$ cat config.mk
export PLATFORM = ihp-sg13g2
export DESIGN_NAME = reduce_scheduler_flat
export DESIGN_NICKNAME = d
export VERILOG_FILES = /design/src/rtl/reduce_scheduler_if.sv /design/src/rtl/reduce_scheduler.sv /design/src/flat_wrapper.sv
export SDC_FILE = /design/constraint.sdc
export NUM_CORES = 1
export LEC_CHECK = 0
export ABC_CLOCK_PERIOD_IN_PS = 1400
export BUFFER_PORTS_ARGS = -buffer_cell sg13g2_buf_1
export CAP_MARGIN = 40
export CELL_PAD_IN_SITES_DETAIL_PLACEMENT = 0
export CELL_PAD_IN_SITES_GLOBAL_PLACEMENT = 1
export CORE_MARGIN = 20
export CORE_UTILIZATION = 35
export DETAILED_ROUTE_END_ITERATION = 12
export HOLD_SLACK_MARGIN = 0.03
export PLACE_DENSITY_LB_ADDON = 0.1
export SLEW_MARGIN = 25
export SYNTH_ARGS = -nofsm -noshare
export SYNTH_HDL_FRONTEND = slang
export SYNTH_SLANG_ARGS = --single-unit
$ cat constraint.sdc
create_clock -name clk -period 1.4 [get_ports clk]
set_input_delay 0.14 -clock clk [delete_from_list [all_inputs] [get_ports clk]]
set_output_delay 0.14 -clock clk [all_outputs]
set_load 0.01 [all_outputs]
$ cat src/rtl/reduce_scheduler_if.sv
// Requester, response and ALU-control bundle for reduce_scheduler.
// master = scheduler side, slave = requesters / ALU / register-file side.
interface reduce_scheduler_if #(
  parameter int unsigned BITS   = 8,
  parameter int unsigned N      = 64,
  parameter int unsigned R      = 4,
  parameter int unsigned ADDR_W = 4
);
  localparam int unsigned ID_W = $clog2(R);

  logic [R-1:0]              req;
  logic [R-1:0][1:0]         req_sel;
  logic [R-1:0][BITS-1:0]    req_len;
  logic [R-1:0][ADDR_W-1:0]  req_addr;
  logic [R-1:0]              gnt;

  logic                      resp_valid;
  logic                      resp_ready;
  logic [ID_W-1:0]           resp_id;
  logic [BITS-1:0]           resp_data;
  logic                      resp_err;

  logic [ADDR_W-1:0]         vrf_addr;
  logic                      alu_set;
  logic [1:0]                alu_sel;
  logic [BITS-1:0]           alu_len;
  logic                      alu_en;
  logic                      alu_done;
  logic [BITS-1:0]           alu_out;

  modport master (
    input  req, req_sel, req_len, req_addr, resp_ready, alu_done, alu_out,
    output gnt, resp_valid, resp_id, resp_data, resp_err,
           vrf_addr, alu_set, alu_sel, alu_len, alu_en
  );

  modport slave (
    output req, req_sel, req_len, req_addr, resp_ready, alu_done, alu_out,
    input  gnt, resp_valid, resp_id, resp_data, resp_err,
           vrf_addr, alu_set, alu_sel, alu_len, alu_en
  );
endinterface

$ cat src/rtl/reduce_scheduler.sv
// Round-robin scheduler sharing one reduce_vector_alu among R requesters.
// Optional WAIT timeout abort is enabled by defining REDUCE_SCHED_TIMEOUT_EN.
module reduce_scheduler #(
  parameter int unsigned BITS   = 8,
  parameter int unsigned N      = 64,
  parameter int unsigned R      = 4,
  parameter int unsigned ADDR_W = 4
) (
  input  logic                  clk,
  input  logic                  rst,
  reduce_scheduler_if.master    bus
);
  localparam int unsigned ID_W = $clog2(R);
`ifdef REDUCE_SCHED_TIMEOUT_EN
  localparam int unsigned CNT_W = $clog2(N + 5);
`endif

  localparam logic [1:0] S_IDLE  = 2'd0;
  localparam logic [1:0] S_ISSUE = 2'd1;
  localparam logic [1:0] S_WAIT  = 2'd2;
  localparam logic [1:0] S_RESP  = 2'd3;

  logic [1:0]        state_q, state_d;
  logic [ID_W-1:0]   ptr_q, ptr_d;
  logic [ID_W-1:0]   cur_id_q, cur_id_d;
  logic [1:0]        sel_q, sel_d;
  logic [BITS-1:0]   len_q, len_d;
  logic [ADDR_W-1:0] addr_q, addr_d;
  logic [R-1:0]      gnt_q, gnt_d;
  logic              alu_set_q, alu_set_d;
  logic              resp_valid_q, resp_valid_d;
  logic [BITS-1:0]   resp_data_q, resp_data_d;
`ifdef REDUCE_SCHED_TIMEOUT_EN
  logic              resp_err_q, resp_err_d;
  logic [CNT_W-1:0]  cnt_q, cnt_d;
`endif

  logic              found_c;
  logic [ID_W-1:0]   win_c;
  logic [BITS-1:0]   win_len_c;
  int unsigned       idx;

  // Round-robin search starting at ptr, wrapping past R-1 to 0.
  always_comb begin
    found_c = 1'b0;
    win_c   = '0;
    idx     = 0;
    for (int unsigned i = 0; i < R; i++) begin
      idx = (32'(ptr_q) + i) % R;
      if (!found_c && bus.req[ID_W'(idx)]) begin
        found_c = 1'b1;
        win_c   = ID_W'(idx);
      end
    end
    win_len_c = (bus.req_len[win_c] > BITS'(N)) ? BITS'(N) : bus.req_len[win_c];
  end

  always_comb begin
    state_d      = state_q;
    ptr_d        = ptr_q;
    cur_id_d     = cur_id_q;
    sel_d        = sel_q;
    len_d        = len_q;
    addr_d       = addr_q;
    gnt_d        = '0;
    alu_set_d    = 1'b0;
    resp_valid_d = resp_valid_q;
    resp_data_d  = resp_data_q;
`ifdef REDUCE_SCHED_TIMEOUT_EN
    resp_err_d   = resp_err_q;
    cnt_d        = cnt_q;
`endif
    case (state_q)
      S_IDLE: begin
        if (found_c) begin
          cur_id_d     = win_c;
          sel_d        = bus.req_sel[win_c];
          len_d        = win_len_c;
          addr_d       = bus.req_addr[win_c];
          ptr_d        = (32'(win_c) == R - 1) ? '0 : win_c + ID_W'(1);
          gnt_d[win_c] = 1'b1;
          alu_set_d    = 1'b1;
`ifdef REDUCE_SCHED_TIMEOUT_EN
          resp_err_d   = 1'b0;
`endif
          state_d      = S_ISSUE;
        end
      end
      S_ISSUE: begin
`ifdef REDUCE_SCHED_TIMEOUT_EN
        cnt_d   = '0;
`endif
        state_d = S_WAIT;
      end
      // done is only trusted here: the ALU clears it on the set edge.
      S_WAIT: begin
`ifdef REDUCE_SCHED_TIMEOUT_EN
        cnt_d = cnt_q + CNT_W'(1);
`endif
        if (bus.alu_done) begin
          resp_data_d  = bus.alu_out;
          resp_valid_d = 1'b1;
          state_d      = S_RESP;
        end
`ifdef REDUCE_SCHED_TIMEOUT_EN
        else if (cnt_d == CNT_W'(N + 4)) begin
          resp_data_d  = '0;
          resp_err_d   = 1'b1;
          resp_valid_d = 1'b1;
          state_d      = S_RESP;
        end
`endif
      end
      S_RESP: begin
        if (bus.resp_ready) begin
          resp_valid_d = 1'b0;
          state_d      = S_IDLE;
        end
      end
      default: state_d = S_IDLE;
    endcase
  end

  always_ff @(posedge clk) begin
    if (rst) begin
      state_q      <= S_IDLE;
      ptr_q        <= '0;
      cur_id_q     <= '0;
      sel_q        <= '0;
      len_q        <= '0;
      addr_q       <= '0;
      gnt_q        <= '0;
      alu_set_q    <= 1'b0;
      resp_valid_q <= 1'b0;
      resp_data_q  <= '0;
`ifdef REDUCE_SCHED_TIMEOUT_EN
      resp_err_q   <= 1'b0;
      cnt_q        <= '0;
`endif
    end else begin
      state_q      <= state_d;
      ptr_q        <= ptr_d;
      cur_id_q     <= cur_id_d;
      sel_q        <= sel_d;
      len_q        <= len_d;
      addr_q       <= addr_d;
      gnt_q        <= gnt_d;
      alu_set_q    <= alu_set_d;
      resp_valid_q <= resp_valid_d;
      resp_data_q  <= resp_data_d;
`ifdef REDUCE_SCHED_TIMEOUT_EN
      resp_err_q   <= resp_err_d;
      cnt_q        <= cnt_d;
`endif
    end
  end

  assign bus.gnt        = gnt_q;
  assign bus.alu_set    = alu_set_q;
  assign bus.alu_sel    = sel_q;
  assign bus.alu_len    = len_q;
  assign bus.vrf_addr   = addr_q;
  assign bus.resp_valid = resp_valid_q;
  assign bus.resp_id    = cur_id_q;
  assign bus.resp_data  = resp_data_q;
  // Enable the ALU result onto the shared bus only in the capture cycle.
  assign bus.alu_en     = (state_q == S_WAIT) && bus.alu_done;
`ifdef REDUCE_SCHED_TIMEOUT_EN
  assign bus.resp_err   = resp_err_q;
`else
  assign bus.resp_err   = 1'b0;
`endif

endmodule

$ cat src/flat_wrapper.sv
// flat-port wrapper written by rule: the top's interface ports become plain ports
module reduce_scheduler_flat 
#(
  parameter int unsigned BITS   = 8,
  parameter int unsigned N      = 64,
  parameter int unsigned R      = 4,
  parameter int unsigned ADDR_W = 4
)
  (clk, rst, bus_req, bus_req_sel, bus_req_len, bus_req_addr, bus_resp_ready, bus_alu_done, bus_alu_out, bus_gnt, bus_resp_valid, bus_resp_id, bus_resp_data, bus_resp_err, bus_vrf_addr, bus_alu_set, bus_alu_sel, bus_alu_len, bus_alu_en);
  reduce_scheduler_if #(.BITS(BITS), .N(N), .R(R), .ADDR_W(ADDR_W)) bus_i ();
  input  logic clk;
  input  logic rst;
  input wire logic [$bits(bus_i.req)-1:0] bus_req;
  input wire logic [$bits(bus_i.req_sel)-1:0] bus_req_sel;
  input wire logic [$bits(bus_i.req_len)-1:0] bus_req_len;
  input wire logic [$bits(bus_i.req_addr)-1:0] bus_req_addr;
  input wire logic [$bits(bus_i.resp_ready)-1:0] bus_resp_ready;
  input wire logic [$bits(bus_i.alu_done)-1:0] bus_alu_done;
  input wire logic [$bits(bus_i.alu_out)-1:0] bus_alu_out;
  output wire logic [$bits(bus_i.gnt)-1:0] bus_gnt;
  output wire logic [$bits(bus_i.resp_valid)-1:0] bus_resp_valid;
  output wire logic [$bits(bus_i.resp_id)-1:0] bus_resp_id;
  output wire logic [$bits(bus_i.resp_data)-1:0] bus_resp_data;
  output wire logic [$bits(bus_i.resp_err)-1:0] bus_resp_err;
  output wire logic [$bits(bus_i.vrf_addr)-1:0] bus_vrf_addr;
  output wire logic [$bits(bus_i.alu_set)-1:0] bus_alu_set;
  output wire logic [$bits(bus_i.alu_sel)-1:0] bus_alu_sel;
  output wire logic [$bits(bus_i.alu_len)-1:0] bus_alu_len;
  output wire logic [$bits(bus_i.alu_en)-1:0] bus_alu_en;
  assign bus_i.req = bus_req;
  assign bus_i.req_sel = bus_req_sel;
  assign bus_i.req_len = bus_req_len;
  assign bus_i.req_addr = bus_req_addr;
  assign bus_i.resp_ready = bus_resp_ready;
  assign bus_i.alu_done = bus_alu_done;
  assign bus_i.alu_out = bus_alu_out;
  assign bus_gnt = bus_i.gnt;
  assign bus_resp_valid = bus_i.resp_valid;
  assign bus_resp_id = bus_i.resp_id;
  assign bus_resp_data = bus_i.resp_data;
  assign bus_resp_err = bus_i.resp_err;
  assign bus_vrf_addr = bus_i.vrf_addr;
  assign bus_alu_set = bus_i.alu_set;
  assign bus_alu_sel = bus_i.alu_sel;
  assign bus_alu_len = bus_i.alu_len;
  assign bus_alu_en = bus_i.alu_en;
  reduce_scheduler #(.BITS(BITS), .N(N), .R(R), .ADDR_W(ADDR_W)) u_core (.clk(clk), .rst(rst), .bus(bus_i));
endmodule
$ cat ihp-sg13g2_excerpts/config.mk
# Excerpt of ihp-sg13g2/config.mk
# A value set with ?= is a default, which the design's own settings replace.
export DONT_USE_CELLS += \
sg13g2_lgcp_1 \
sg13g2_sighold \
sg13g2_slgcp_1 \
sg13g2_dfrbp_2
export CORE_MARGIN ?= 17.5
export PLACE_DENSITY ?= 0.65
export MIN_ROUTING_LAYER    ?= Metal2
export MAX_ROUTING_LAYER    ?= Metal5
$ cat ihp-sg13g2_excerpts/tech.lef
# Excerpt of ihp-sg13g2/lef/sg13g2_tech.lef
LAYER Metal2
  TYPE ROUTING ;
  DIRECTION VERTICAL ;
  PITCH 0.48 ;
  WIDTH 0.20 ;
END Metal2
LAYER Metal3
  TYPE ROUTING ;
  DIRECTION HORIZONTAL ;
  PITCH 0.42 ;
  WIDTH 0.20 ;
END Metal3
LAYER Metal4
  TYPE ROUTING ;
  DIRECTION VERTICAL ;
  PITCH 0.48 ;
  WIDTH 0.20 ;
END Metal4
LAYER Metal5
  TYPE ROUTING ;
  DIRECTION HORIZONTAL ;
  PITCH 0.42 ;
  WIDTH 0.20 ;
END Metal5
# Excerpt of ihp-sg13g2/lef/sg13g2_stdcell.lef
SITE CoreSite
  CLASS CORE ;
  SIZE 0.48 BY 3.78 ;
END CoreSite
$ cat ihp-sg13g2_excerpts/setRC.tcl
# Excerpt of ihp-sg13g2/setRC.tcl
# Resistance in kohm and capacitance in pF, per um of wire. Final timing uses extracted values instead.
set_layer_rc -layer Metal2 -resistance 2.53519E-03 -capacitance 1.69121E-04
set_layer_rc -layer Metal3 -resistance 1.54329E-03 -capacitance 1.82832E-04
set_layer_rc -layer Metal4 -resistance 6.31424E-04 -capacitance 1.66454E-04
set_layer_rc -layer Metal5 -resistance 6.84051E-04 -capacitance 8.57431E-05
set_wire_rc -signal -resistance 2.07259E-03 -capacitance 1.73072E-04
set_wire_rc -clock -resistance 2.48603E-03 -capacitance 1.44812E-04
$ cat ihp-sg13g2_excerpts/cells.lib
/* An excerpt, not the whole library; the values are those that the flow read. Cells: for some kinds
   of gate, the type with the most total area after synthesis (run 1). It also covers part of the
   worst setup path after layout (run 1). Delay tables are given for some arcs of that path, cut to
   the rows and columns near its slews and loads. Of an arc's conditions, only those that set its
   delay on the path are kept. Further tables are examples, with their first few index points only.
   Other cells, attributes and tables are omitted. */
/* ihp-sg13g2/lib/sg13g2_stdcell_typ_1p20V_25C.lib */
library (sg13g2_stdcell_typ_1p20V_25C) {
  delay_model : table_lookup;
  capacitive_load_unit (1,pf);
  leakage_power_unit : "1pW";
  time_unit : "1ns";
  voltage_unit : "1V";
  nom_temperature : 25;
  nom_voltage : 1.2;
  operating_conditions (sg13g2_stdcell_typ_1p20V_25C) {
    process : 1;
    temperature : 25;
    voltage : 1.2;
  }
  lu_table_template (TIMING_DELAY_7x7ds1) {
    variable_1 : input_net_transition;
    variable_2 : total_output_net_capacitance;
  }
  power_lut_template (passive_POWER_7x1ds1) {
    variable_1 : input_transition_time;
  }
  cell (sg13g2_a21oi_1) {
    area : 9.072;
    pin (Y) {
      direction : "output";
      function : "!((A1*A2)+B1)";
      max_capacitance : 0.3;
      timing () {
        related_pin : "A1";
        timing_sense : negative_unate;
        timing_type : combinational;
        cell_fall (TIMING_DELAY_7x7ds1) {
          index_1 ("0.0186, 0.0966");
          index_2 ("0.001, 0.0234, 0.039");
          values ( \
            "0.0394872, 0.134277, 0.198303", \
            "0.0686326, 0.176287, 0.240891" \
          );
        }
      }
    }
    pin (A1) {
      direction : "input";
      capacitance : 0.00301392;
      rise_capacitance : 0.00298592;
      fall_capacitance : 0.00304192;
    }
    pin (A2) {
      direction : "input";
      capacitance : 0.00304949;
      rise_capacitance : 0.00309582;
      fall_capacitance : 0.00300316;
    }
    pin (B1) {
      direction : "input";
      capacitance : 0.00287829;
      rise_capacitance : 0.0029488;
      fall_capacitance : 0.00280779;
    }
  }
  cell (sg13g2_a221oi_1) {
    area : 14.5152;
    pin (Y) {
      direction : "output";
      function : "!((A1*A2)+(B1*B2)+C1)";
      max_capacitance : 0.3;
      timing () {
        related_pin : "B1";
        timing_sense : negative_unate;
        timing_type : combinational;
        when : "(A1 * !A2 * B2 * !C1)";
        cell_rise (TIMING_DELAY_7x7ds1) {
          index_1 ("0.0186, 0.0966");
          index_2 ("0.001, 0.0234");
          values ( \
            "0.0954356, 0.296232", \
            "0.122105, 0.32595" \
          );
        }
      }
    }
    pin (A1) {
      direction : "input";
      capacitance : 0.00296655;
      rise_capacitance : 0.00294125;
      fall_capacitance : 0.00299185;
    }
    pin (A2) {
      direction : "input";
      capacitance : 0.00300247;
      rise_capacitance : 0.00305076;
      fall_capacitance : 0.00295419;
    }
    pin (B1) {
      direction : "input";
      capacitance : 0.00292453;
      rise_capacitance : 0.00291621;
      fall_capacitance : 0.00293285;
    }
    pin (B2) {
      direction : "input";
      capacitance : 0.00302059;
      rise_capacitance : 0.00308525;
      fall_capacitance : 0.00295594;
    }
    pin (C1) {
      direction : "input";
      capacitance : 0.0028559;
      rise_capacitance : 0.00293337;
      fall_capacitance : 0.00277843;
    }
  }
  cell (sg13g2_buf_2) {
    area : 9.072;
    pin (X) {
      direction : "output";
      function : "A";
      max_capacitance : 0.6;
      timing () {
        related_pin : "A";
        timing_sense : positive_unate;
        timing_type : combinational;
        cell_rise (TIMING_DELAY_7x7ds1) {
          index_1 ("0.0966, 0.174");
          index_2 ("0.001, 0.0468");
          values ( \
            "0.0935084, 0.164723", \
            "0.117733, 0.190429" \
          );
        }
      }
    }
    pin (A) {
      direction : "input";
      capacitance : 0.00261926;
      rise_capacitance : 0.002663;
      fall_capacitance : 0.00257552;
    }
  }
  cell (sg13g2_dfrbpq_1) {
    area : 48.9888;
    cell_leakage_power : 510.516;
    pin (Q) {
      direction : "output";
      function : "IQ";
      max_capacitance : 0.3;
    }
    pin (CLK) {
      direction : "input";
      capacitance : 0.00276968;
      rise_capacitance : 0.00296935;
      fall_capacitance : 0.00253673;
      internal_power () {
        rise_power (passive_POWER_7x1ds1) {
          index_1 ("0.0186, 0.0966");
          values ( \
            "0.0110468, 0.0106605" \
          );
        }
      }
    }
    pin (D) {
      direction : "input";
      capacitance : 0.00141962;
      rise_capacitance : 0.00140953;
      fall_capacitance : 0.00142972;
    }
    pin (RESET_B) {
      direction : "input";
      capacitance : 0.00508666;
      rise_capacitance : 0.00509659;
      fall_capacitance : 0.00507838;
    }
    ff (IQ,IQN) {
      clear : "RESET_B'";
      clocked_on : "CLK";
      next_state : "D";
    }
  }
  cell (sg13g2_dfrbpq_2) {
    area : 50.8032;
    pin (Q) {
      direction : "output";
      function : "IQ";
      max_capacitance : 0.6;
      timing () {
        related_pin : "CLK";
        timing_sense : non_unate;
        timing_type : rising_edge;
        cell_rise (TIMING_DELAY_7x7ds1) {
          index_1 ("0.0186, 0.0966, 0.174");
          index_2 ("0.001, 0.0468, 0.078");
          values ( \
            "0.167479, 0.239245, 0.282804", \
            "0.205028, 0.276785, 0.320311", \
            "0.230715, 0.302456, 0.345941" \
          );
        }
      }
    }
    pin (CLK) {
      direction : "input";
      capacitance : 0.00277906;
      rise_capacitance : 0.00297907;
      fall_capacitance : 0.00254571;
    }
    pin (D) {
      direction : "input";
      capacitance : 0.00142328;
      rise_capacitance : 0.00141333;
      fall_capacitance : 0.00143324;
    }
    pin (RESET_B) {
      direction : "input";
      capacitance : 0.00513072;
      rise_capacitance : 0.00514108;
      fall_capacitance : 0.00512209;
    }
    ff (IQ,IQN) {
      clear : "RESET_B'";
      clocked_on : "CLK";
      next_state : "D";
    }
  }
  cell (sg13g2_mux2_1) {
    area : 18.144;
    pin (X) {
      direction : "output";
      function : "(!S*A0)+(S*A1)";
      max_capacitance : 0.3;
      timing () {
        related_pin : "S";
        timing_sense : negative_unate;
        timing_type : combinational;
        when : "(A0 * !A1)";
        cell_fall (TIMING_DELAY_7x7ds1) {
          index_1 ("0.0186, 0.0966, 0.174");
          index_2 ("0.001, 0.0234");
          values ( \
            "0.138607, 0.204684", \
            "0.171992, 0.237997", \
            "0.193266, 0.259153" \
          );
        }
      }
    }
    pin (A0) {
      direction : "input";
      capacitance : 0.00278055;
      rise_capacitance : 0.00282301;
      fall_capacitance : 0.00273808;
    }
    pin (A1) {
      direction : "input";
      capacitance : 0.00288461;
      rise_capacitance : 0.0029269;
      fall_capacitance : 0.00284232;
    }
    pin (S) {
      direction : "input";
      capacitance : 0.00505031;
      rise_capacitance : 0.00509659;
      fall_capacitance : 0.00500403;
    }
  }
  cell (sg13g2_mux4_1) {
    area : 38.1024;
    cell_leakage_power : 464.975;
    pin (X) {
      direction : "output";
      function : "(A0*(!S0*!S1))+(A1*(S0*!S1))+(A2*(!S0*S1))+(A3*(S0*S1))";
      max_capacitance : 0.3;
      timing () {
        related_pin : "S0";
        timing_sense : negative_unate;
        timing_type : combinational;
        when : "(A2 * !A3 * S1)";
        cell_fall (TIMING_DELAY_7x7ds1) {
          index_1 ("0.0186, 0.0966");
          index_2 ("0.001, 0.0234, 0.039");
          values ( \
            "0.194835, 0.275779, 0.316005", \
            "0.234428, 0.315231, 0.355565" \
          );
        }
      }
    }
    pin (A0) {
      direction : "input";
      capacitance : 0.0027824;
      rise_capacitance : 0.00282588;
      fall_capacitance : 0.00273892;
    }
    pin (A1) {
      direction : "input";
      capacitance : 0.00275974;
      rise_capacitance : 0.00280055;
      fall_capacitance : 0.00271894;
    }
    pin (A2) {
      direction : "input";
      capacitance : 0.00278105;
      rise_capacitance : 0.0028228;
      fall_capacitance : 0.0027393;
    }
    pin (A3) {
      direction : "input";
      capacitance : 0.00284281;
      rise_capacitance : 0.00288339;
      fall_capacitance : 0.00280222;
    }
    pin (S0) {
      direction : "input";
      capacitance : 0.00824878;
      rise_capacitance : 0.00983066;
      fall_capacitance : 0.0066669;
    }
    pin (S1) {
      direction : "input";
      capacitance : 0.00501805;
      rise_capacitance : 0.0050733;
      fall_capacitance : 0.0049628;
    }
  }
  cell (sg13g2_nand2_1) {
    area : 7.2576;
    cell_leakage_power : 81.2456;
    pin (Y) {
      direction : "output";
      function : "!(A*B)";
      max_capacitance : 0.3;
    }
    pin (A) {
      direction : "input";
      capacitance : 0.00288593;
      rise_capacitance : 0.00292764;
      fall_capacitance : 0.00284422;
    }
    pin (B) {
      direction : "input";
      capacitance : 0.00297812;
      rise_capacitance : 0.00309603;
      fall_capacitance : 0.0028602;
    }
  }
  cell (sg13g2_nand3_1) {
    area : 9.072;
    pin (Y) {
      direction : "output";
      function : "!(A*B*C)";
      max_capacitance : 0.3;
      timing () {
        related_pin : "C";
        timing_sense : negative_unate;
        timing_type : combinational;
        cell_rise (TIMING_DELAY_7x7ds1) {
          index_1 ("0.0186, 0.0966");
          index_2 ("0.001, 0.0234");
          values ( \
            "0.0313866, 0.0958941", \
            "0.0617536, 0.139592" \
          );
        }
      }
    }
    pin (A) {
      direction : "input";
      capacitance : 0.00287977;
      rise_capacitance : 0.00291574;
      fall_capacitance : 0.0028438;
    }
    pin (B) {
      direction : "input";
      capacitance : 0.00300949;
      rise_capacitance : 0.00311491;
      fall_capacitance : 0.00290407;
    }
    pin (C) {
      direction : "input";
      capacitance : 0.00297917;
      rise_capacitance : 0.00310025;
      fall_capacitance : 0.00285809;
    }
  }
}
# Use of the excerpt's cells after synthesis (run 1)
# synth_cells_by_type
cell_type	count	total_area_um2
dfrbpq_1	33	1616.6
mux4_1	13	495.3
nand2_1	41	297.6
a21oi_1	31	281.2
nand3_1	6	54.4
buf_2	5	45.4
mux2_1	1	18.1
a221oi_1	1	14.5
types not in the excerpt (16)	49	440.9
all cells	180	3264.1

# Cell delays on the worst setup path of the routed design (run 1)
# Loads are pin plus wire capacitance. Wire resistance can move a delay away from a plain table lookup.
# layout_path_start
path_kind	register to register
launch_clock_arrival_ns	0.2275
# layout_path_arcs
cell_type	arc	edges	wire_delay_in_ns	in_slew_ns	fanout	output_load_pF	arc_delay_ns	t_out_ns
dfrbpq_2	CLK to Q	rise to rise	0.0000	0.0464	6	0.0223	0.2142	0.4417
mux2_1	S to X	rise to fall	0.0002	0.0572	1	0.0040	0.1641	0.6059
a221oi_1	B1 to Y	fall to rise	0.0000	0.0383	1	0.0042	0.1308	0.7367
buf_2	A to X	rise to rise	0.0000	0.1205	3	0.0223	0.1342	0.8710
buf_4	A to X	rise to rise	0.0002	0.0578	7	0.0584	0.1386	1.0097
mux4_1	S0 to X	rise to fall	0.0010	0.0733	1	0.0031	0.2303	1.2410
nand3_1	C to Y	fall to rise	0.0000	0.0384	1	0.0040	0.0481	1.2891
a21oi_1	A1 to Y	rise to fall	0.0000	0.0527	1	0.0047	0.0686	1.3578
# layout_path_end
arrival_time_ns	1.3578
required_time_ns	1.5029
path_slack_ns	0.1451

==> metrics.cfg, run 1 <==
[detailed_routing]
num_vias = 1646
drtPass1Iterations = 4
drc_errors = 0
antenna_left = 0
first_iter_violations = 59
routed_via_density = 4.91
routedWlPerCell_um = 24.3
wl_mm = 8.14

[pwr]
vdd_drop_max_mv = 4.01
leakage_nw = 283
p_per_area_nw_per_um2 = 565

[floorplanning]
start_util_pct = 37.5
core_area_sq_um = 8710
die-height_um = 137
ios = 104
tap_cells = 0
fp.dieW_um = 137
rows = 24
die-area_sq_um = 18700

[cts]
cts_buffer_depth = 2
numClockSinks = 33
root_buffer = buf_4
cts_setup_buffers = 0
clk_latency_ns = 0.23
cts_tree = done
clk_pin_slew_ns = 0.05
cts_made_buffers = 9
htree_levels = 3

[sta]
finalCriticalPeriod_ns = 1.25
slew_headroom_pct = 88.6
fin_worst_skew_ns = 0.00871
worst_pin_slew_ns = 0.287
drv_fanout = 0
fin_hold_ws_ns = 0.0810
fin_ws_ns = 0.145
hold_viol = 0
rsz0062_at_grt = false
max_freq_mhz = 797
finalSetupViolCount = 0
fin_crit_sh_pct = 89.6
fin_setup_tns_ns = 0
finalMaxSlewViolations = 0

[grt]
globalRouteOverflowTotal = 0
grt_usage_pct = 6.26
grt_antenna_before_repair = 0
first_global_vias = 1890
grt_max_degree = 9
grt_pass1_wl_mm = 12.3

[critical_path]
crit_start = u_core.ptr_q[1]
r2r_start = u_core.ptr_q[1]
slowest_delay_ns = 0.23
rrSetupSlack_ns = 0.15
crit_chain = mux2_1, a221oi_1, buf_2, buf_4, mux4_1, nand3_1, a21oi_1
arrival_ns = 1.36
slowest_stage = mux4_1
cp-endpoint = u_core.bus.alu_len[0]
r2r-end = u_core.bus.alu_len[0]
rr_worst_depth = 7
cp-end-kind = register
setup.worst_path.start_class = register
crit_fanout = 7
cp.required_ns = 1.50
path_class = register to register

[synth]
synth-seq-area-share_pct = 49.5
synth_area_per_cell_sq_um = 18.1
syn_inst = 180
netlist-cell-type-count = 24
ys_ff_latch = 33
syn_area_sq_um = 3260
ys_warn_count = 1

[run_status]
status = finished, final reports clean

[layout]
antenna_cells = 0
fill_cells = 521
syn2layout_area_growth_pct = 36.2
fin_util_pct = 51.0
drive_gt1_share_pct = 5.67
layout.nets = 402

[worst_hold_path]
worstHoldStart = bus_alu_out[6]
hp-class = input pin to register

[job]
maxCapViolations = 0

[placed_design]
place_congestion = 0.605
hpwlAfterDp_mm = 6.98
place_ws_ns = 0.0823
port_buffers = 101

placed cells by master, fill, tap and decap left out:
cell / Yosys / routed
xor2_1: 1 / 1
buf_2: 5 / 5
dfrbpq_2: 0 / 1
o21ai_1: 3 / 3
tiehi: 1 / 33
and3_1: 3 / 3
nand2_1: 41 / 41
mux2_1: 1 / 1
nor3_1: 4 / 4
nand2b_1: 3 / 3
buf_1: 8 / 112
mux4_1: 13 / 13
buf_4: 1 / 11
a221oi_1: 1 / 1
buf_8: 0 / 2
nor4_1: 1 / 1
nor2b_1: 2 / 2
a21oi_1: 31 / 31
nor2_1: 9 / 9
or2_1: 1 / 1
and2_1: 2 / 2
inv_1: 8 / 15
nand3_1: 6 / 6
dfrbpq_1: 33 / 32
tielo: 1 / 2
Yosys cell counts, drive strengths merged:
master,count,area (sq um)
inv,8,43.5
mux2,1,18.1
mux4,13,495
nand2,41,298
a221oi,1,14.5
or2,1,9.07
a21oi,31,281
nand3,6,54.4
dfrbpq,33,1620
nor2,9,65.3
and2,2,18.1
tiehi,1,7.26
buf,15,163
xor2,1,14.5
nor3,4,36.3
nor2b,2,18.1
tielo,1,7.26
and3,3,38.1
nand2b,3,27.2
nor4,1,10.9
o21ai,3,27.2
final cells by class:
type	instances	area [sq um]	area share (%)
flip-flops and latches	33	1620	36.4
multi-input cells	122	1430	32.1
repair buffers	121	934	21.0
tie cells	35	254	5.71
clock buffers	9	131	2.94
inverters	8	43.5	0.980
clock inverters	7	38.1	0.857
stage by stage:
step | instance area [sq um] | instances | total power [mW]
after detailed placement | 4270 | 319 | 2.04
after floorplan | 3500 | 213 | 1.86
after global routing | 4450 | 335 | 2.64
final | 4450 | 335 | 2.51
after global placement | 4270 | 319 | 2.04
after CTS | 4440 | 335 | 2.53
repair_timing:
item | 4_1_cts | 5_1_grt
gates resized for setup | 0 | 2
hold endpoints to repair | 0 | 0
endpoints found under the setup margin | 0 | 5
hold buffers | 0 | 0
critical path: cells and delay by family (launching register included):
kind / cells / cell delay (ns)
compound gates: 2 / 0.20
buf+inv: 2 / 0.27
flops: 1 / 0.21
simple gates: 1 / 0.05
mux: 2 / 0.39
cells by family (layout without fill, tap and decap cells):
| group | after synthesis | count (layout) | synth area share [%] |
|---|---|---|---|
| buffers and inverters | 23 | 145 | 6.34 |
| XOR/XNOR | 1 | 1 | 0.445 |
| flip-flops | 33 | 33 | 49.5 |
| AND/OR/NAND/NOR | 72 | 72 | 17.6 |
| other | 2 | 35 | 0.445 |
| multiplexers | 14 | 14 | 15.7 |
| AO/OA/AOI/OAI | 35 | 35 | 9.89 |
worst min path at each step:
stage / to / slack [ns] / depth (start not counted)
after floorplan: u_core.bus.resp_data[0] / 0.25 / 2
after global placement: u_core.bus.alu_sel[1] / 0.28 / 2
after detailed placement: u_core.bus.resp_data[2] / 0.29 / 2
after CTS: u_core.bus.resp_data[6] / 0.07 / 3
after global routing: u_core.bus.resp_data[6] / 0.07 / 3
final: u_core.bus.resp_data[6] / 0.08 / 3
per-layer routing:
metal / GRT usage (%) / wire length, um / share of wire [%] / vias up
Metal5: 0 / 0 / 0 / -
Metal4: 0 / 35 / 0.43 / 0
Metal3: 11.1 / 4200 / 52 / 8
Metal2: 14.3 / 3900 / 48 / 710
Metal1: - / - / - / 928
flip-flops by register name (all words and copies together), names as in the netlist:
register	flops
u_core.bus.alu_len	7
u_core.bus.gnt	4
u_core.bus.alu_sel	2
u_core.bus.alu_set	1
u_core.ptr_q	2
u_core.bus.resp_valid	1
u_core.bus.resp_data	8
u_core.bus.vrf_addr	4
u_core.bus.resp_id	2
u_core.state_q	2
report_power, final:
part | internal, mW | switching, mW | total, mW
logic | 0.310 | 0.271 | 0.580
registers | 1.41 | 0.0334 | 1.44
clock network | 0.250 | 0.239 | 0.490
Power figures use the tool's default switching activity.
==> run 2: changes to the inputs <==
CELL_PAD_IN_SITES_DETAIL_PLACEMENT = default   (was 0)
CELL_PAD_IN_SITES_GLOBAL_PLACEMENT = default   (was 1)
PLACE_DENSITY_LB_ADDON = default   (was 0.1)
==> run 2 against run 1 <==
Highest routed layer unchanged. Die area unchanged. Combinational power decreased by 3%. Sequential share of layout area increased by 0.23 points.
==> metrics.cfg, run 2 (synthesis gave the netlist of run 1 again) <==
[run_status]
status = finished, final reports clean

[layout]
stdcell_area_sq_um = 4410  ; -0.73%
register_area_sq_um = 1620  ; -0.11%
fill_cells = 524  ; +0.58%
syn2layout_area_growth_pct = 35.2
antenna_cells = 0  ; unchanged
largest_reg_flops = 8  ; unchanged
multi_input_area_sq_um = 1430  ; +0.38%
final_cells = 334  ; -0.30%
final_cell_mix = buf_1, nand2_1, dfrbpq_1, tiehi, a21oi_1
layout_commonest_cell = buf_1
drive_gt1_share_pct = 4.19  ; -1.5 points
fin_util_pct = 50.7  ; -0.38 points
layout.nets = 401  ; -0.25%

[detailed_routing]
drtPass1Iterations = 4  ; unchanged
metal3WireLength_mm = 3.55  ; -15%
routedWlPerCell_um = 23.2  ; -4.3%
antenna_left = 0  ; unchanged
wl_mm = 7.76  ; -4.6%
metal2_length_mm = 4.12  ; +5.8%
drc_errors = 0  ; unchanged
routed_via_density = 4.84  ; -1.5%
num_vias = 1617  ; -1.8%
first_iter_violations = 78  ; +32%
dr_wl_metal4_um = 85  ; +140%

[critical_path]
setup.worst_path.start_class = register
cp.required_ns = 1.51  ; about the same
crit_fanout = 6  ; -1
arrival_ns = 1.41  ; +0.05 ns
rrSetupSlack_ns = 0.1  ; -0.05 ns
cp-end-kind = register
path_class = register to register

[cts]
clk_pin_slew_ns = 0.04  ; about the same
numClockSinks = 33  ; unchanged
htree_levels = 3  ; unchanged
cts_made_buffers = 9  ; unchanged
clk_latency_ns = 0.22  ; about the same
cts_tree = done
root_buffer = buf_4
cts_hold_buf = 0  ; unchanged
cts_buffer_depth = 2  ; unchanged

[floorplanning]
ios = 104  ; unchanged
tap_cells = 0  ; unchanged
die-area_sq_um = 18700  ; unchanged
start_util_pct = 37.5  ; unchanged
core_area_sq_um = 8710  ; unchanged
die-height_um = 137  ; unchanged
rows = 24  ; unchanged
fp.dieW_um = 137  ; unchanged

[grt]
globalRouteOverflowTotal = 0  ; unchanged
grt_pass1_wl_mm = 11.6  ; -5.7%
grt_usage_pct = 5.92  ; -0.34 points
first_global_vias = 1719  ; -9.0%
grt_antenna_before_repair = 0  ; unchanged
grt_max_degree = 9  ; unchanged

[placed_design]
place_congestion = 0.596  ; -1.5%
dpl_cell_area_sq_um = 4210  ; -1.4%
dp_cells = 315  ; -1.3%
port_buffers = 101  ; unchanged
hpwlAfterDp_mm = 6.71  ; -3.9%

[pwr]
p_per_area_nw_per_um2 = 564  ; -0.16%
p_total_mw = 2.49  ; -0.89%
leakage_nw = 283  ; +0.17%
vdd_drop_max_mv = 3.99  ; -0.49%

[sta]
finalMaxSlewViolations = 0  ; unchanged
finalSetupViolCount = 0  ; unchanged
rsz0062_at_grt = false
worst_pin_slew_ns = 0.215  ; -0.0724 ns
fin_setup_tns_ns = 0  ; unchanged
drv_fanout = 0  ; unchanged
max_freq_mhz = 767  ; -3.7%
fin_crit_sh_pct = 93.1  ; +3.5 points
finalCriticalPeriod_ns = 1.30  ; +0.0485 ns
slew_headroom_pct = 91.4  ; +2.9 points
fin_worst_skew_ns = 0.00502  ; -0.00370 ns
hold_viol = 0  ; unchanged

[worst_hold_path]
hp-class = input pin to register

[job]
maxCapViolations = 0  ; unchanged

## run 2: repair_timing
action | in CTS | in global routing
setup endpoints to repair | 0 | 10
setup buffers | 0 | 3
gates resized for setup | 0 | 2
## run 2: layout make-up
type / count / share of cell area (%)
Clock buffer: 9 / 2.96
Clock inverter: 7 / 0.863
Inverter: 8 / 0.987
Multi-Input combinational cell: 122 / 32.4
Sequential cell: 33 / 36.6
Tie cell: 35 / 5.76
Timing Repair Buffer: 120 / 20.4
## run 2: metal layers
layer / share of wire [%] / global-route usage (%)
Metal5: 0 / 0
Metal4: 1.1 / 0
Metal3: 46 / 9.16
Metal2: 53 / 15.2
## run 2: through the flow
stage | setup slack (ns) | hold WS, ns
floorplan | 0.204 | 0.246
global placement | 0.0836 | 0.284
finish | 0.0966 | 0.0806
CTS | 0.0482 | 0.0706
detailed placement | 0.0372 | 0.289
global route | 0.00923 | 0.0627
## run 2: critical path, cell delays in order, from the launching register on
cell and delay [ns]:
dfrbpq_1 0.23, mux2_1 0.18, a221oi_1 0.16, buf_2 0.16, mux4_1 0.18, buf_2 0.10, o21ai_1 0.08, and2_1 0.10
## run 2: final timing paths
path / cells after the start / start / end
max: 7 / u_core.ptr_q[1] / u_core.bus.alu_len[6]
min: 3 / bus_alu_out[4] / u_core.bus.resp_data[4]
max reg2reg: 7 / u_core.ptr_q[1] / u_core.bus.alu_len[6]
min reg2reg: 2 / u_core.bus.resp_data[4] / u_core.bus.resp_data[4]
## run 2: power breakdown
group	switching (mW)	internal [mW]
Clock	0.236	0.250
Sequential	0.0326	1.41
Combinational	0.269	0.294
Total	0.538	1.95
==> run 3: changes to the inputs <==
CORE_UTILIZATION = 47   (was 35)
PLACE_DENSITY = 0.82   (was default)
==> run 3 against run 2 <==
Fmax up 1.3%. Sequential power about the same. Clock power down 2%. Power up 0.20%. Combinational power up 2%. Wire length up 0.92%. Clock skew up 0.0020 ns. Register-to-register slack better by 0.02 ns. Largest cell class unchanged. Highest routed layer unchanged.
==> metrics.cfg, run 3 (synthesis gave the netlist of run 1 again) <==
[sta]
fin_hold_ws_ns = 0.0882  ; +0.00763 ns
slew_headroom_pct = 91.6  ; +0.20 points
finalMaxSlewViolations = 0  ; unchanged
drv_fanout = 0  ; unchanged
finalCriticalPeriod_ns = 1.29  ; -0.0170 ns
fin_ws_ns = 0.114  ; +0.0170 ns
fin_crit_sh_pct = 91.9  ; -1.2 points
hold_viol = 0  ; unchanged
rsz0062_at_grt = false
finalSetupViolCount = 0  ; unchanged
max_freq_mhz = 777  ; +1.3%
worst_pin_slew_ns = 0.210  ; -0.00503 ns
fin_worst_skew_ns = 0.00699  ; +0.00198 ns

[floorplanning]
fp.dieW_um = 123  ; -9.7%
rows = 21  ; -13%
core_area_sq_um = 6590  ; -24%
die-height_um = 123  ; -9.7%
die-area_sq_um = 15200  ; -18%
start_util_pct = 49.5  ; +12 points
ios = 104  ; unchanged
tap_cells = 0  ; unchanged

[placed_design]
port_buffers = 101  ; unchanged
place_congestion = 0.617  ; +3.4%
hpwlAfterDp_mm = 6.82  ; +1.6%
place_ws_ns = -0.00639  ; -0.0436 ns

[critical_path]
cp.required_ns = 1.50  ; about the same
setup.worst_path.start_class = register
cp-end-kind = register
arrival_ns = 1.38  ; -0.03 ns
path_class = register to register
crit_fanout = 6  ; unchanged

[layout]
largest_reg_flops = 8  ; unchanged
layout.nets = 404  ; +0.75%
antenna_cells = 0  ; unchanged
final_cell_mix = buf_1, nand2_1, tiehi
layout_commonest_cell = buf_1
syn2layout_area_growth_pct = 36.1
drive_gt1_share_pct = 4.45  ; +0.26 points

[cts]
cts_tree = done
clk_pin_slew_ns = 0.04  ; about the same
htree_levels = 3  ; unchanged
numClockSinks = 33  ; unchanged
cts_made_buffers = 9  ; unchanged
clk_latency_ns = 0.22  ; about the same
cts_buffer_depth = 2  ; unchanged
root_buffer = buf_4

[detailed_routing]
routedWlPerCell_um = 23.2  ; about the same
num_vias = 1686  ; +4.3%
drtPass1Iterations = 4  ; unchanged
wl_mm = 7.83  ; +0.92%
drc_errors = 0  ; unchanged
antenna_left = 0  ; unchanged
first_iter_violations = 71  ; -9.0%
routed_via_density = 5.00  ; +3.3%

[run_status]
status = finished, final reports clean

[grt]
grt_antenna_before_repair = 0  ; unchanged
globalRouteOverflowTotal = 0  ; unchanged
grt_usage_pct = 7.31  ; +1.4 points
grt_max_degree = 9  ; unchanged
grt_pass1_wl_mm = 12.0  ; +4.0%
first_global_vias = 1734  ; +0.87%

[pwr]
vdd_drop_max_mv = 3.23  ; -19%
p_per_area_nw_per_um2 = 561  ; -0.46%
leakage_nw = 155  ; -45%

[worst_hold_path]
hp-class = input pin to register

[job]
maxCapViolations = 0  ; unchanged

## run 3: per-layer routing
layer / vias up / routed length (um) / track usage [%]
Metal5: - / 0 / 0
Metal4: 0 / 71 / 0
Metal3: 22 / 3510 / 10.9
Metal2: 726 / 4250 / 19.5
Metal1: 938 / - / -
## run 3: worst paths after layout
check / start / endpoint / slack (ns) / cells after the start
min reg2reg: u_core.bus.vrf_addr[0] / u_core.bus.vrf_addr[0] / 0.30 / 2
max: u_core.ptr_q[1] / u_core.bus.alu_len[3] / 0.11 / 7
max reg2reg: u_core.ptr_q[1] / u_core.bus.alu_len[3] / 0.11 / 7
min: rst / u_core.bus.alu_len[1] / 0.09 / 2
## run 3: cell type report
class,count,area [sq um]
sequential,33,1620
fill,337,2150
multi-input combinational,122,1430
tie,35,254
timing repair buffer,123,925
clock buffer,9,131
inverter,8,43.5
clock inverter,7,38.1
## run 3: through the flow
step / setup TNS (ns) / power [mW] / cells / util (%) / cell area, sq um
3_3_place_gp: 0 / 2.00 / 318 / 64.2 / 4230
4_1_cts: 0 / 2.49 / 334 / 66.8 / 4400
6_report: 0 / 2.49 / 337 / 67.4 / 4440
5_1_grt: 0 / 2.60 / 337 / 67.4 / 4440
3_5_place_dp: -0.00639 / 2.02 / 318 / 64.2 / 4230
2_1_floorplan: 0 / 1.86 / 213 / - / 3500
## run 3: worst max-delay path: stages (launching register included)
cell and delay, ns:
dfrbpq_2 0.22, mux2_1 0.17, a221oi_1 0.17, buf_4 0.17
buf_1 0.10, mux4_1 0.23, nand3_1 0.05, a21oi_1 0.07
## run 3: repair_timing
action,in CTS,in global routing
setup buffers,0,3
endpoints found under the setup margin,0,11
hold buffers,0,0
gates resized for setup,0,4
endpoints found under the hold margin,0,0
## run 3: power breakdown
group / internal [mW] / switching, mW
Combinational: 0.300 / 0.274
Sequential: 1.41 / 0.0342
Clock: 0.250 / 0.228
